===== src/rtl/int2flt_seq_if.sv =====
// Handshake bundle for int2flt_seq: integer input channel and packed float output channel.
interface int2flt_seq_if #(
  parameter int IW = 8,
  parameter int EW = 4
);
  logic [IW-1:0] in_data;
  logic          in_valid;
  logic          in_ready;
  logic [EW+IW:0] flt;
  logic          out_valid;
  logic          out_ready;

  modport master (
    output in_data, in_valid, out_ready,
    input  in_ready, flt, out_valid
  );

  modport slave (
    input  in_data, in_valid, out_ready,
    output in_ready, flt, out_valid
  );
endinterface


===== src/rtl/int2flt_seq.sv =====
// Multi-cycle integer-to-float converter: captures an IW-bit integer, normalises one bit
// per cycle, and presents {sign, exp, frac} with valid/ready handshakes on both sides.
module int2flt_seq #(
  parameter int IW     = 8,
  parameter int EW     = 4,
  parameter int SIGNED = 1
) (
  input  logic          clk,
  input  logic          reset,
  int2flt_seq_if.slave  io,
  output logic          busy
);

  typedef enum logic [1:0] {
    IDLE = 2'd0,
    NORM = 2'd1,
    DONE = 2'd2
  } state_t;

  localparam logic [EW-1:0] EXP_FULL = EW'(IW);
  localparam logic [EW-1:0] EXP_ONE  = EW'(1);
  localparam logic [IW-1:0] FRAC_ONE = IW'(1);

  state_t         state_q, state_d;
  logic           sign_q, sign_d;
  logic [EW-1:0]  exp_q, exp_d;
  logic [IW-1:0]  frac_q, frac_d;
  logic           neg_s;
  logic [IW-1:0]  mag_s;

  // Sign/magnitude split; the most negative input wraps to 2^(IW-1) as unsigned.
  always_comb begin
    neg_s = 1'b0;
    mag_s = io.in_data;
    if ((SIGNED != 0) && io.in_data[IW-1]) begin
      neg_s = 1'b1;
      mag_s = ~io.in_data + FRAC_ONE;
    end else begin
      neg_s = 1'b0;
      mag_s = io.in_data;
    end
  end

  // Next-state and datapath update
  always_comb begin
    state_d = state_q;
    sign_d  = sign_q;
    exp_d   = exp_q;
    frac_d  = frac_q;
    case (state_q)
      IDLE: begin
        if (io.in_valid) begin
          if (mag_s == {IW{1'b0}}) begin
            sign_d  = 1'b0;
            exp_d   = {EW{1'b0}};
            frac_d  = {IW{1'b0}};
            state_d = DONE;
          end else begin
            sign_d  = neg_s;
            exp_d   = EXP_FULL;
            frac_d  = mag_s;
            state_d = mag_s[IW-1] ? DONE : NORM;
          end
        end else begin
          state_d = IDLE;
        end
      end
      NORM: begin
        frac_d  = frac_q << 1;
        exp_d   = exp_q - EXP_ONE;
        // The bit below the MSB becomes the leading one after this shift.
        if (frac_q[IW-2]) begin
          state_d = DONE;
        end else begin
          state_d = NORM;
        end
      end
      DONE: begin
        if (io.out_ready) begin
          state_d = IDLE;
        end else begin
          state_d = DONE;
        end
      end
      default: begin
        state_d = IDLE;
      end
    endcase
  end

  // State and result registers
  always_ff @(posedge clk) begin
    if (reset) begin
      state_q <= IDLE;
      sign_q  <= 1'b0;
      exp_q   <= {EW{1'b0}};
      frac_q  <= {IW{1'b0}};
    end else begin
      state_q <= state_d;
      sign_q  <= sign_d;
      exp_q   <= exp_d;
      frac_q  <= frac_d;
    end
  end

  assign io.in_ready  = (state_q == IDLE);
  assign io.out_valid = (state_q == DONE);
  assign busy         = (state_q != IDLE);
  assign io.flt       = {sign_q, exp_q, frac_q};

endmodule

===== src/flat_wrapper.sv =====
// flat-port wrapper written by rule: the top's interface ports become plain ports
module int2flt_seq_flat 
#(
  parameter int IW     = 8,
  parameter int EW     = 4,
  parameter int SIGNED = 1
)
  (clk, reset, busy, io_in_data, io_in_valid, io_out_ready, io_in_ready, io_flt, io_out_valid);
  int2flt_seq_if #(.IW(IW), .EW(EW)) io_i ();
  input  logic clk;
  input  logic reset;
  output logic busy;
  input wire logic [$bits(io_i.in_data)-1:0] io_in_data;
  input wire logic [$bits(io_i.in_valid)-1:0] io_in_valid;
  input wire logic [$bits(io_i.out_ready)-1:0] io_out_ready;
  output wire logic [$bits(io_i.in_ready)-1:0] io_in_ready;
  output wire logic [$bits(io_i.flt)-1:0] io_flt;
  output wire logic [$bits(io_i.out_valid)-1:0] io_out_valid;
  assign io_i.in_data = io_in_data;
  assign io_i.in_valid = io_in_valid;
  assign io_i.out_ready = io_out_ready;
  assign io_in_ready = io_i.in_ready;
  assign io_flt = io_i.flt;
  assign io_out_valid = io_i.out_valid;
  int2flt_seq #(.IW(IW), .EW(EW), .SIGNED(SIGNED)) u_core (.clk(clk), .reset(reset), .io(io_i), .busy(busy));
endmodule

===== config.mk =====
export PLATFORM = ihp-sg13g2
export DESIGN_NAME = int2flt_seq_flat
export DESIGN_NICKNAME = d
export VERILOG_FILES = /design/src/rtl/int2flt_seq_if.sv /design/src/rtl/int2flt_seq.sv /design/src/flat_wrapper.sv
export SDC_FILE = /design/constraint.sdc
export NUM_CORES = 1
export LEC_CHECK = 0
export BUFFER_PORTS_ARGS = -buffer_cell sg13g2_buf_4
export CAP_MARGIN = 20
export CORE_AREA = 20 20 83 86
export DETAILED_ROUTE_END_ITERATION = 16
export DIE_AREA = 0 0 103 106
export PLACE_DENSITY_LB_ADDON = 0.05
export RECOVER_POWER = 25
export SKIP_CTS_REPAIR_TIMING = 1
export SLEW_MARGIN = 30
export SYNTH_ARGS = -nofsm -noshare
export SYNTH_HDL_FRONTEND = slang
export SYNTH_SLANG_ARGS = --single-unit

===== constraint.sdc =====
create_clock -name clk -period 1.1 [get_ports clk]
set_input_delay 0.22 -clock clk [delete_from_list [all_inputs] [get_ports clk]]
set_output_delay 0.22 -clock clk [all_outputs]
set_load 0.005 [all_outputs]

==> results of run 1 <==
worst register-to-register path, stage delays in order, from the launching register on:
cell	delay [ns]
dfrbpq_1	0.23
nor2_2	0.11
and2_1	0.18
buf_1	0.18
a22oi_1	0.09
a21oi_1	0.08
layer usage:
| layer | vias to the layer above | share of wire [%] | GRT usage, % |
|---|---|---|---|
| Metal1 | 469 | - | - |
| Metal5 | - | 0 | 0 |
| Metal4 | 0 | 0.97 | 0 |
| Metal3 | 10 | 46 | 7.54 |
| Metal2 | 388 | 53 | 11.8 |
cell families after synthesis:
kind of cell | after synthesis | synth area share [%]
multiplexers | 2 | 2.15
AO/OA/AOI/OAI | 28 | 17.4
AND/OR/NAND/NOR | 45 | 25.1
buffers and inverters | 14 | 7.96
other | 1 | 0.430
XOR/XNOR | 4 | 3.44
flip-flops | 15 | 43.6
metrics by stage:
| stage | cells | hold slack [ns] | total power [mW] | instance area [µm²] |
|---|---|---|---|---|
| final | 156 | 0.188 | 1.28 | 2190 |
| after global routing | 156 | 0.181 | 1.33 | 2190 |
| after CTS | 156 | 0.190 | 1.29 | 2190 |
| after detailed placement | 150 | 0.297 | 1.07 | 2140 |
| after global placement | 150 | 0.290 | 1.07 | 2140 |
| after floorplan | 123 | 0.276 | 0.962 | 1790 |
final timing paths:
| kind | startpoint | endpoint | slack (ns) |
|---|---|---|---|
| worst min register to register | u_core.sign_q$_SDFFE_PP0P_ | u_core.sign_q$_SDFFE_PP0P_ | 0.30 |
| worst max-delay path | u_core.state_q[1]$_SDFF_PP0_ | u_core.frac_q[1]$_SDFFE_PP0P_ | 0.11 |
| worst min-delay path | reset | u_core.sign_q$_SDFFE_PP0P_ | 0.19 |
| worst max register to register | u_core.state_q[1]$_SDFF_PP0_ | u_core.frac_q[1]$_SDFFE_PP0P_ | 0.11 |
power breakdown:
part / internal [mW] / switching, mW / total, mW
Combinational: 0.128 / 0.108 / 0.236
Sequential: 0.791 / 0.0277 / 0.818
Clock: 0.0926 / 0.129 / 0.222
flip-flops by register name, indices dropped and copies added (netlist names):
signal / count
u_core.exp_q: 4
u_core.frac_q: 8
u_core.sign_q: 1
u_core.state_q: 2
cell usage in the layout, fill, tap and decap left out, types with 3 or more instances in the layout:
cell type	netlist	routed
nand2b_1	3	3
o21ai_1	7	7
dfrbpq_1	15	15
tiehi	1	15
a21oi_1	8	8
and2_1	3	3
a21o_1	3	3
nor2_1	6	6
buf_1	3	8
nand3_1	3	3
or2_1	3	3
inv_1	5	6
buf_2	2	6
or4_1	3	3
buf_4	3	20
dlygate4sd2_1	0	7
a22oi_1	7	7
xnor2_1	3	3
nor2b_1	5	5
a221oi_1	3	3
nand2_1	10	10
area by class of cell:
type | instances | area (µm²)
fill | 223 | 1580
multi-input combinational | 79 | 811
sequential | 15 | 735
timing repair buffer | 36 | 459
tie | 15 | 109
clock buffer | 5 | 45.4
inverter | 5 | 27.2
clock inverter | 1 | 5.44
==> results.yml, run 1 <==
clock_tree:
  clockBufferDepth: 2
  cts_buffers: 5
  clock_latency_ns: 0.19
  cts-root-buf: "buf_2"
  path_clk_slew_ns: 0.05
  clkSinkCount: 15
  h-tree-depth: 2
  cts_tree: "done"
setup_path:
  cp.arrival_ns: 1.05
  crit_path_top_delay_cell: "dfrbpq_1"
  worstPathCellList: "nor2_2, and2_1, buf_1, a22oi_1, a21oi_1"
  reg2regPathDepth: 5
  cp.required_ns: 1.16
  path_max_fanout: 6
  cp.buffers_inverters: 1
  cp.depth: 5
  cp-start-kind: "flop"
  cp_slowest_stage_delay_ns: 0.23
  criticalPathCategory: "reg -> reg"
  worst_setup_path_end_kind: "flop"
  cp_top_family: "simple AND/OR/NAND/NOR gates"
timing:
  fin_crit_ns: 0.993
  drv_fanout: 0
  fin_tns_setup_ns: 0
  relSlewSlack_pct: 92.8
  slew_violations: 0
  hold_viol: 0
  setup_viol: 0
  fin_skew_ns: 0.00410
  layout_setup_ws_ns: 0.107
  max_clock_freq_ghz: 1.01
  post-route-period-util_pct: 90.3
  worst_pin_slew_ns: 0.182
  grt_setup_unrepaired: "false"
floorplan:
  initial_utilization_pct: 44.7
  fp-row-count: 16
  die-area_mm2: 0.0109
  io-pin-count: 28
  die_height_um: 106
  dieWidth_um: 103
  tapcell.inserted: 0
  core_mm2: 0.00377
route:
  metal4WireLength_um: 34
  routed_wl_um: 3510
  vias: 867
  metal3_length_um: 1620
  drt_first_pass_iters: 4
  routedWlPerCell_um: 22.5
  drtIter0Drc: 24
  vias_per_cell: 5.56
  drcViolationCount: 0
  metal2_length_um: 1860
  final_antenna_net_count: 0
synth:
  synth.top_cell.area_share_pct: 43.6
  ys_warn_count: 1
  syn-cell-area_mm2: 0.00169
  seq_area_frac_synth_pct: 43.6
  synth.largest_area_cell: "dfrbpq_1"
  syn-mean-instance-area_um2: 15.5
  ys_top_cells_by_count: "dfrbpq_1, nand2_1, a21oi_1"
  synth.most_common_cell: "dfrbpq_1"
  synth_top_flop_cell: "dfrbpq_1"
  ys_ff_latch: 15
  synth_area_leaders: "dfrbpq_1, a22oi_1, a21oi_1"
  syn_inst: 109
  netlist-cell-type-count: 30
min_path:
  hp-class: "in -> reg"
  min_path_cells: 2
global_routing:
  grt_antenna_before_repair: 0
  grt_usage_pct: 4.67
  grt_overflow: 0
  grt_pass1_wl_um: 5460
  grt_pass1_vias: 904
  grt_max_degree: 9
power:
  p_leak_nw: 109
  pwr_density_cell_mw_per_mm2: 582
  ir_worst_vdd_uv: 5210
placed_design:
  post-dp-hpwl_um: 2850
  dp_slack_ns: 0.0591
  gp_congestion: 0.526
  numPortBuffers: 27
cells_and_area:
  final_layout_size_suffix_gt1_share_pct: 18.6
  utilization_pct: 58.1
  diodes: 0
  layout.nets: 169
  synthToLayoutAreaGrowth_pct: 29.9
job:
  drv_cap: 0
status:
  status: "finished, final reports clean"
No activity file was read; power rests on OpenSTA's default activity.
==> run 2, diff against run 1 <==
- CELL_PAD_IN_SITES_DETAIL_PLACEMENT: unset -> 0
- CELL_PAD_IN_SITES_GLOBAL_PLACEMENT: unset -> 2
- CORE_AREA: 20 20 83 86 -> 20 20 93 96
- DIE_AREA: 0 0 103 106 -> 0 0 113 116
==> run 2 against run 1 <==
Net effect: power increased by 7.3%; maximum frequency is 0.78% higher; worst setup slack better by 0.0077 ns; non-clock buffer count rose by 1; sequential power hardly changed; critical path type unchanged; highest routed layer unchanged.
==> results.yml, run 2 (same netlist as run 1, synthesis figures left out) <==
power:
  p_sw_mw: 0.276
  pwr-share-clk_pct: 22.6
  pwr-share-seq_pct: 60.0
  p_comb_share_pct: 17.4
  p_leak_nw: 195
  swShare_pct: 20.1
  power.total_mw: 1.37
  p_int_mw: 1.09
  pwr_density_cell_mw_per_mm2: 614
  ir_worst_vdd_uv: 2570
setup_path:
  cp_slowest_stage_delay_ns: 0.24
  cp_top_family: "buffers and inverters"
  worstPathCellList: "buf_1, nor2b_1, buf_2, nor2b_1, a21oi_1, nor2_1"
  criticalPathCategory: "reg -> reg"
  path_max_fanout: 7
  crit_top_cell: "nor2b_1"
  cp.arrival_ns: 1.05
  cp.required_ns: 1.17
  cp-start-kind: "flop"
  crit_path_top_delay_cell: "dfrbpq_1"
  cp.buffers_inverters: 2
  worst_setup_path_end_kind: "flop"
floorplan:
  tapcell.inserted: 0
  dieWidth_um: 113
  die-area_mm2: 0.0131
  core_mm2: 0.00521
  fp-row-count: 19
  io-pin-count: 28
  die_height_um: 116
  initial_utilization_pct: 32.4
timing:
  worst_pin_slew_ns: 0.157
  drv_fanout: 0
  slew_violations: 0
  timing.hold.ws_ns: 0.190
  fin_crit_ns: 0.986
  max_clock_freq_ghz: 1.01
  post-route-period-util_pct: 89.6
  setup_viol: 0
  fin_tns_setup_ns: 0
  fin_skew_ns: 0.00394
  hold_viol: 0
  grt_setup_unrepaired: "false"
  relSlewSlack_pct: 93.7
route:
  vias: 862
  drcViolationCount: 0
  dr.max_layer_used: "Metal4"
  drtIter0Drc: 42
  drt_first_pass_iters: 4
  routed_wl_um: 3660
  metal3_length_um: 1820
  final_antenna_net_count: 0
  routedWlPerCell_um: 23.3
  vias_per_cell: 5.49
  metal2_length_um: 1810
  metal4WireLength_um: 34
cells_and_area:
  utilization_pct: 42.8
  final_common_cell: "buf_4"
  diodes: 0
  top_register: "u_core.frac_q"
  biggestRegsByFlops: "u_core.frac_q: 8 flops, u_core.exp_q: 4 flops, u_core.state_q: 2 flops"
  layout.nets: 170
  final_layout_size_suffix_gt1_share_pct: 19.7
  mostFrequentLayoutCells: "buf_4, dfrbpq_1, tiehi, nand2_1, a21oi_1"
  synthToLayoutAreaGrowth_pct: 32.2
  largest_reg_flops: 8
clock_tree:
  cts_tree: "done"
  path_clk_slew_ns: 0.04
  clock_latency_ns: 0.19
  clockBufferDepth: 2
  cts_buffers: 5
  h-tree-depth: 2
  clkSinkCount: 15
  cts-root-buf: "buf_4"
placed_design:
  post-dp-hpwl_um: 2900
  gp_congestion: 0.498
  numPortBuffers: 27
global_routing:
  grt_max_degree: 9
  grt_antenna_before_repair: 0
  grt_pass1_vias: 936
  grt_pass1_wl_um: 5870
  grt_overflow: 0
  grt_usage_pct: 4.25
job:
  drv_cap: 0
min_path:
  hp-class: "in -> reg"
status:
  status: "finished, final reports clean"
-- run 2: power groups by stage --
stage          Sequential [mW]  Combinational [mW]  Clock [mW]
2_1_floorplan            0.822               0.140           0
3_3_place_gp             0.832               0.242           0
3_5_place_dp             0.832               0.242           0
4_1_cts                  0.824               0.244       0.317
5_1_grt                  0.827               0.267       0.347
6_report                 0.821               0.238       0.310
-- run 2: layout make-up --
cell class	count	area, µm²
multi-input cells	79	811
clock inverters	1	5.44
inverters	5	27.2
flip-flops and latches	15	735
clock buffers	5	72.6
tie cells	15	109
repair buffers	37	470
fillers	334	2980
-- run 2: metal layers --
metal / vias to the layer above / track usage, %
Metal3: 9 / 7.05
Metal5: - / 0
Metal2: 380 / 10.3
Metal4: 0 / 0
Metal1: 473 / -
-- run 2: final timing paths --
path,slack (ns),depth (start not counted),startpoint,end
setup / recovery,0.11,6,u_core.state_q[0]$_SDFF_PP0_,u_core.exp_q[0]$_SDFFE_PP0P_
hold / removal,0.19,2,reset,u_core.frac_q[7]$_SDFFE_PP0P_
setup reg to reg,0.11,6,u_core.state_q[0]$_SDFF_PP0_,u_core.exp_q[0]$_SDFFE_PP0P_
hold reg to reg,0.30,2,u_core.sign_q$_SDFFE_PP0P_,u_core.sign_q$_SDFFE_PP0P_
-- run 2: stage by stage --
step	cell area, µm²	std cells	worst slack, ns
final	2230	157	0.114
after global routing	2230	157	0.00275
after CTS	2230	157	0.0677
after detailed placement	2150	151	0.0159
after global placement	2150	151	0.00121
after floorplan	1790	123	0.209
==> run 3, diff against run 2 <==
==> constraint.sdc (replaced) <==
create_clock -name clk -period 1.1 [get_ports clk]
set_input_delay 0.11 -clock clk [delete_from_list [all_inputs] [get_ports clk]]
set_output_delay 0.11 -clock clk [all_outputs]
set_load 0.005 [all_outputs]
==> run 3 against run 2 <==
Net effect: sequential power about the same; wire length fell by 1.4%; cell area down 0.16%; first-iteration DRC count rose by 14%; die area unchanged; flip-flop and latch count unchanged; clock power about the same; register-to-register slack got worse by 0.02 ns; clock-buffer cell count stayed put; largest cell class unchanged.
==> results.yml, run 3 (same netlist as run 1, synthesis figures left out) <==
status:
  status: "finished, final reports clean"
route:
  vias: 856
  routedWlPerCell_um: 23.1
  metal4WireLength_um: 27
  drtIter0Drc: 48
  routed_wl_um: 3610
  metal3_length_um: 1730
  drcViolationCount: 0
  final_antenna_net_count: 0
  vias_per_cell: 5.49
  metal2_length_um: 1850
  drt_first_pass_iters: 4
global_routing:
  grt_pass1_wl_um: 5830
  gr-usage-metal3_pct: 6.85
  grt_usage_pct: 4.08
  grt_max_degree: 9
  busiest_layer: "Metal2"
  metal2_usage_pct: 9.77
  grt_overflow: 0
  grt_antenna_before_repair: 0
  metal4_usage_pct: 0
  grt_pass1_vias: 929
power:
  p_int_mw: 1.09
  p_comb_share_pct: 17.3
  power.total_mw: 1.37
  p_leak_nw: 195
  p_sw_mw: 0.276
  pwr-share-clk_pct: 22.7
  pwr_density_cell_mw_per_mm2: 615
  swShare_pct: 20.1
  ir_worst_vdd_uv: 5610
  pwr-share-seq_pct: 60.0
timing:
  fin_tns_setup_ns: 0
  hold_viol: 0
  drv_fanout: 0
  grt_setup_unrepaired: "false"
  worst_pin_slew_ns: 0.181
  fin_skew_ns: 0.00239
  fin_crit_ns: 1.01
  relSlewSlack_pct: 92.8
  slew_violations: 0
  timing.hold.ws_ns: 0.127
  post-route-period-util_pct: 91.4
  setup_viol: 0
  max_clock_freq_ghz: 0.994
clock_tree:
  h-tree-depth: 2
  clock_latency_ns: 0.18
  cts_buffers: 5
  cts-root-buf: "buf_4"
  clockBufferDepth: 2
  cts_tree: "done"
  path_clk_slew_ns: 0.04
  clkSinkCount: 15
cells_and_area:
  top_register: "u_core.frac_q"
  final_common_cell: "buf_4"
  mostFrequentLayoutCells: "buf_4, dfrbpq_1, tiehi, nand2_1, a21oi_1"
  synthToLayoutAreaGrowth_pct: 31.9
  largest_reg_flops: 8
  layout.nets: 169
  num-fill-cells: 335
  diodes: 0
  biggestRegsByFlops: "u_core.frac_q: 8 flops, u_core.exp_q: 4 flops, u_core.state_q: 2 flops"
  final_layout_size_suffix_gt1_share_pct: 19.2
setup_path:
  reg2regPathDepth: 6
  rr_endpoint: "u_core.frac_q[5]$_SDFFE_PP0P_"
  path_max_fanout: 8
  worst_setup_path_end_kind: "flop"
  cp.required_ns: 1.17
  criticalPathCategory: "reg -> reg"
  r2r_slack_ns: 0.09
  rr_startpoint: "u_core.state_q[0]$_SDFF_PP0_"
  cp-start-kind: "flop"
  cp.arrival_ns: 1.07
min_path:
  hp-class: "in -> reg"
  min_path_cells: 3
  timing.hold.worst.start: "io_in_data[0]"
  hold_end: "u_core.frac_q[0]$_SDFFE_PP0P_"
job:
  drv_cap: 0
floorplan:
  die_height_um: 116
  fp-row-count: 19
  dieWidth_um: 113
  initial_utilization_pct: 32.4
  tapcell.inserted: 0
  core_mm2: 0.00521
  io-pin-count: 28
  die-area_mm2: 0.0131
placed_design:
  gp_congestion: 0.499
  numPortBuffers: 27
  post-dp-hpwl_um: 2900
run 3: layout make-up:
cell class / count / area [µm²] / area share (%)
multi-input cells: 79 / 811 / 36.4
flip-flops and latches: 15 / 735 / 33.0
repair buffers: 36 / 466 / 20.9
clock inverters: 1 / 5.44 / 0.244
inverters: 5 / 27.2 / 1.22
tie cells: 15 / 109 / 4.89
clock buffers: 5 / 72.6 / 3.26
run 3: routing by layer:
layer | vias to the layer above | part of all wire (%)
Metal5 | - | 0
Metal4 | 0 | 0.75
Metal3 | 10 | 48
Metal2 | 378 | 51
Metal1 | 468 | -
run 3: worst max path at each step:
stage                                    end                         start
6_report       u_core.frac_q[5]$_SDFFE_PP0P_  u_core.state_q[0]$_SDFF_PP0_
5_1_grt        u_core.frac_q[6]$_SDFFE_PP0P_  u_core.state_q[0]$_SDFF_PP0_
4_1_cts        u_core.frac_q[5]$_SDFFE_PP0P_  u_core.state_q[0]$_SDFF_PP0_
3_5_place_dp   u_core.frac_q[5]$_SDFFE_PP0P_  u_core.state_q[0]$_SDFF_PP0_
3_3_place_gp   u_core.frac_q[5]$_SDFFE_PP0P_  u_core.state_q[0]$_SDFF_PP0_
2_1_floorplan   u_core.exp_q[3]$_SDFFE_PP0P_  u_core.state_q[0]$_SDFF_PP0_
run 3: power by group through the flow:
stage	clock (mW)	sequential [mW]	combinational (mW)
after global routing	0.341	0.826	0.264
after detailed placement	0	0.831	0.240
after CTS	0.316	0.824	0.242
after global placement	0	0.832	0.242
final	0.311	0.821	0.237
after floorplan	0	0.822	0.140
run 3: per-stage QoR:
| stage | utilization (%) | area, µm² | instances | setup slack (ns) |
|---|---|---|---|---|
| 6_report | 42.8 | 2230 | 156 | 0.0944 |
| 5_1_grt | 42.8 | 2230 | 156 | 0.0109 |
| 4_1_cts | 42.7 | 2220 | 156 | 0.0612 |
| 3_5_place_dp | 41.2 | 2140 | 150 | 0.0737 |
| 3_3_place_gp | 41.2 | 2140 | 150 | 0.0716 |
| 2_1_floorplan | - | 1790 | 123 | 0.250 |
run 3: worst max-delay path, cell delays in order, from the launching register on:
cell and delay [ns]:
dfrbpq_1 0.25, buf_1 0.14, nor2b_1 0.14, buf_4 0.15, nand2_1 0.06, a21o_1 0.11
nand3_1 0.04
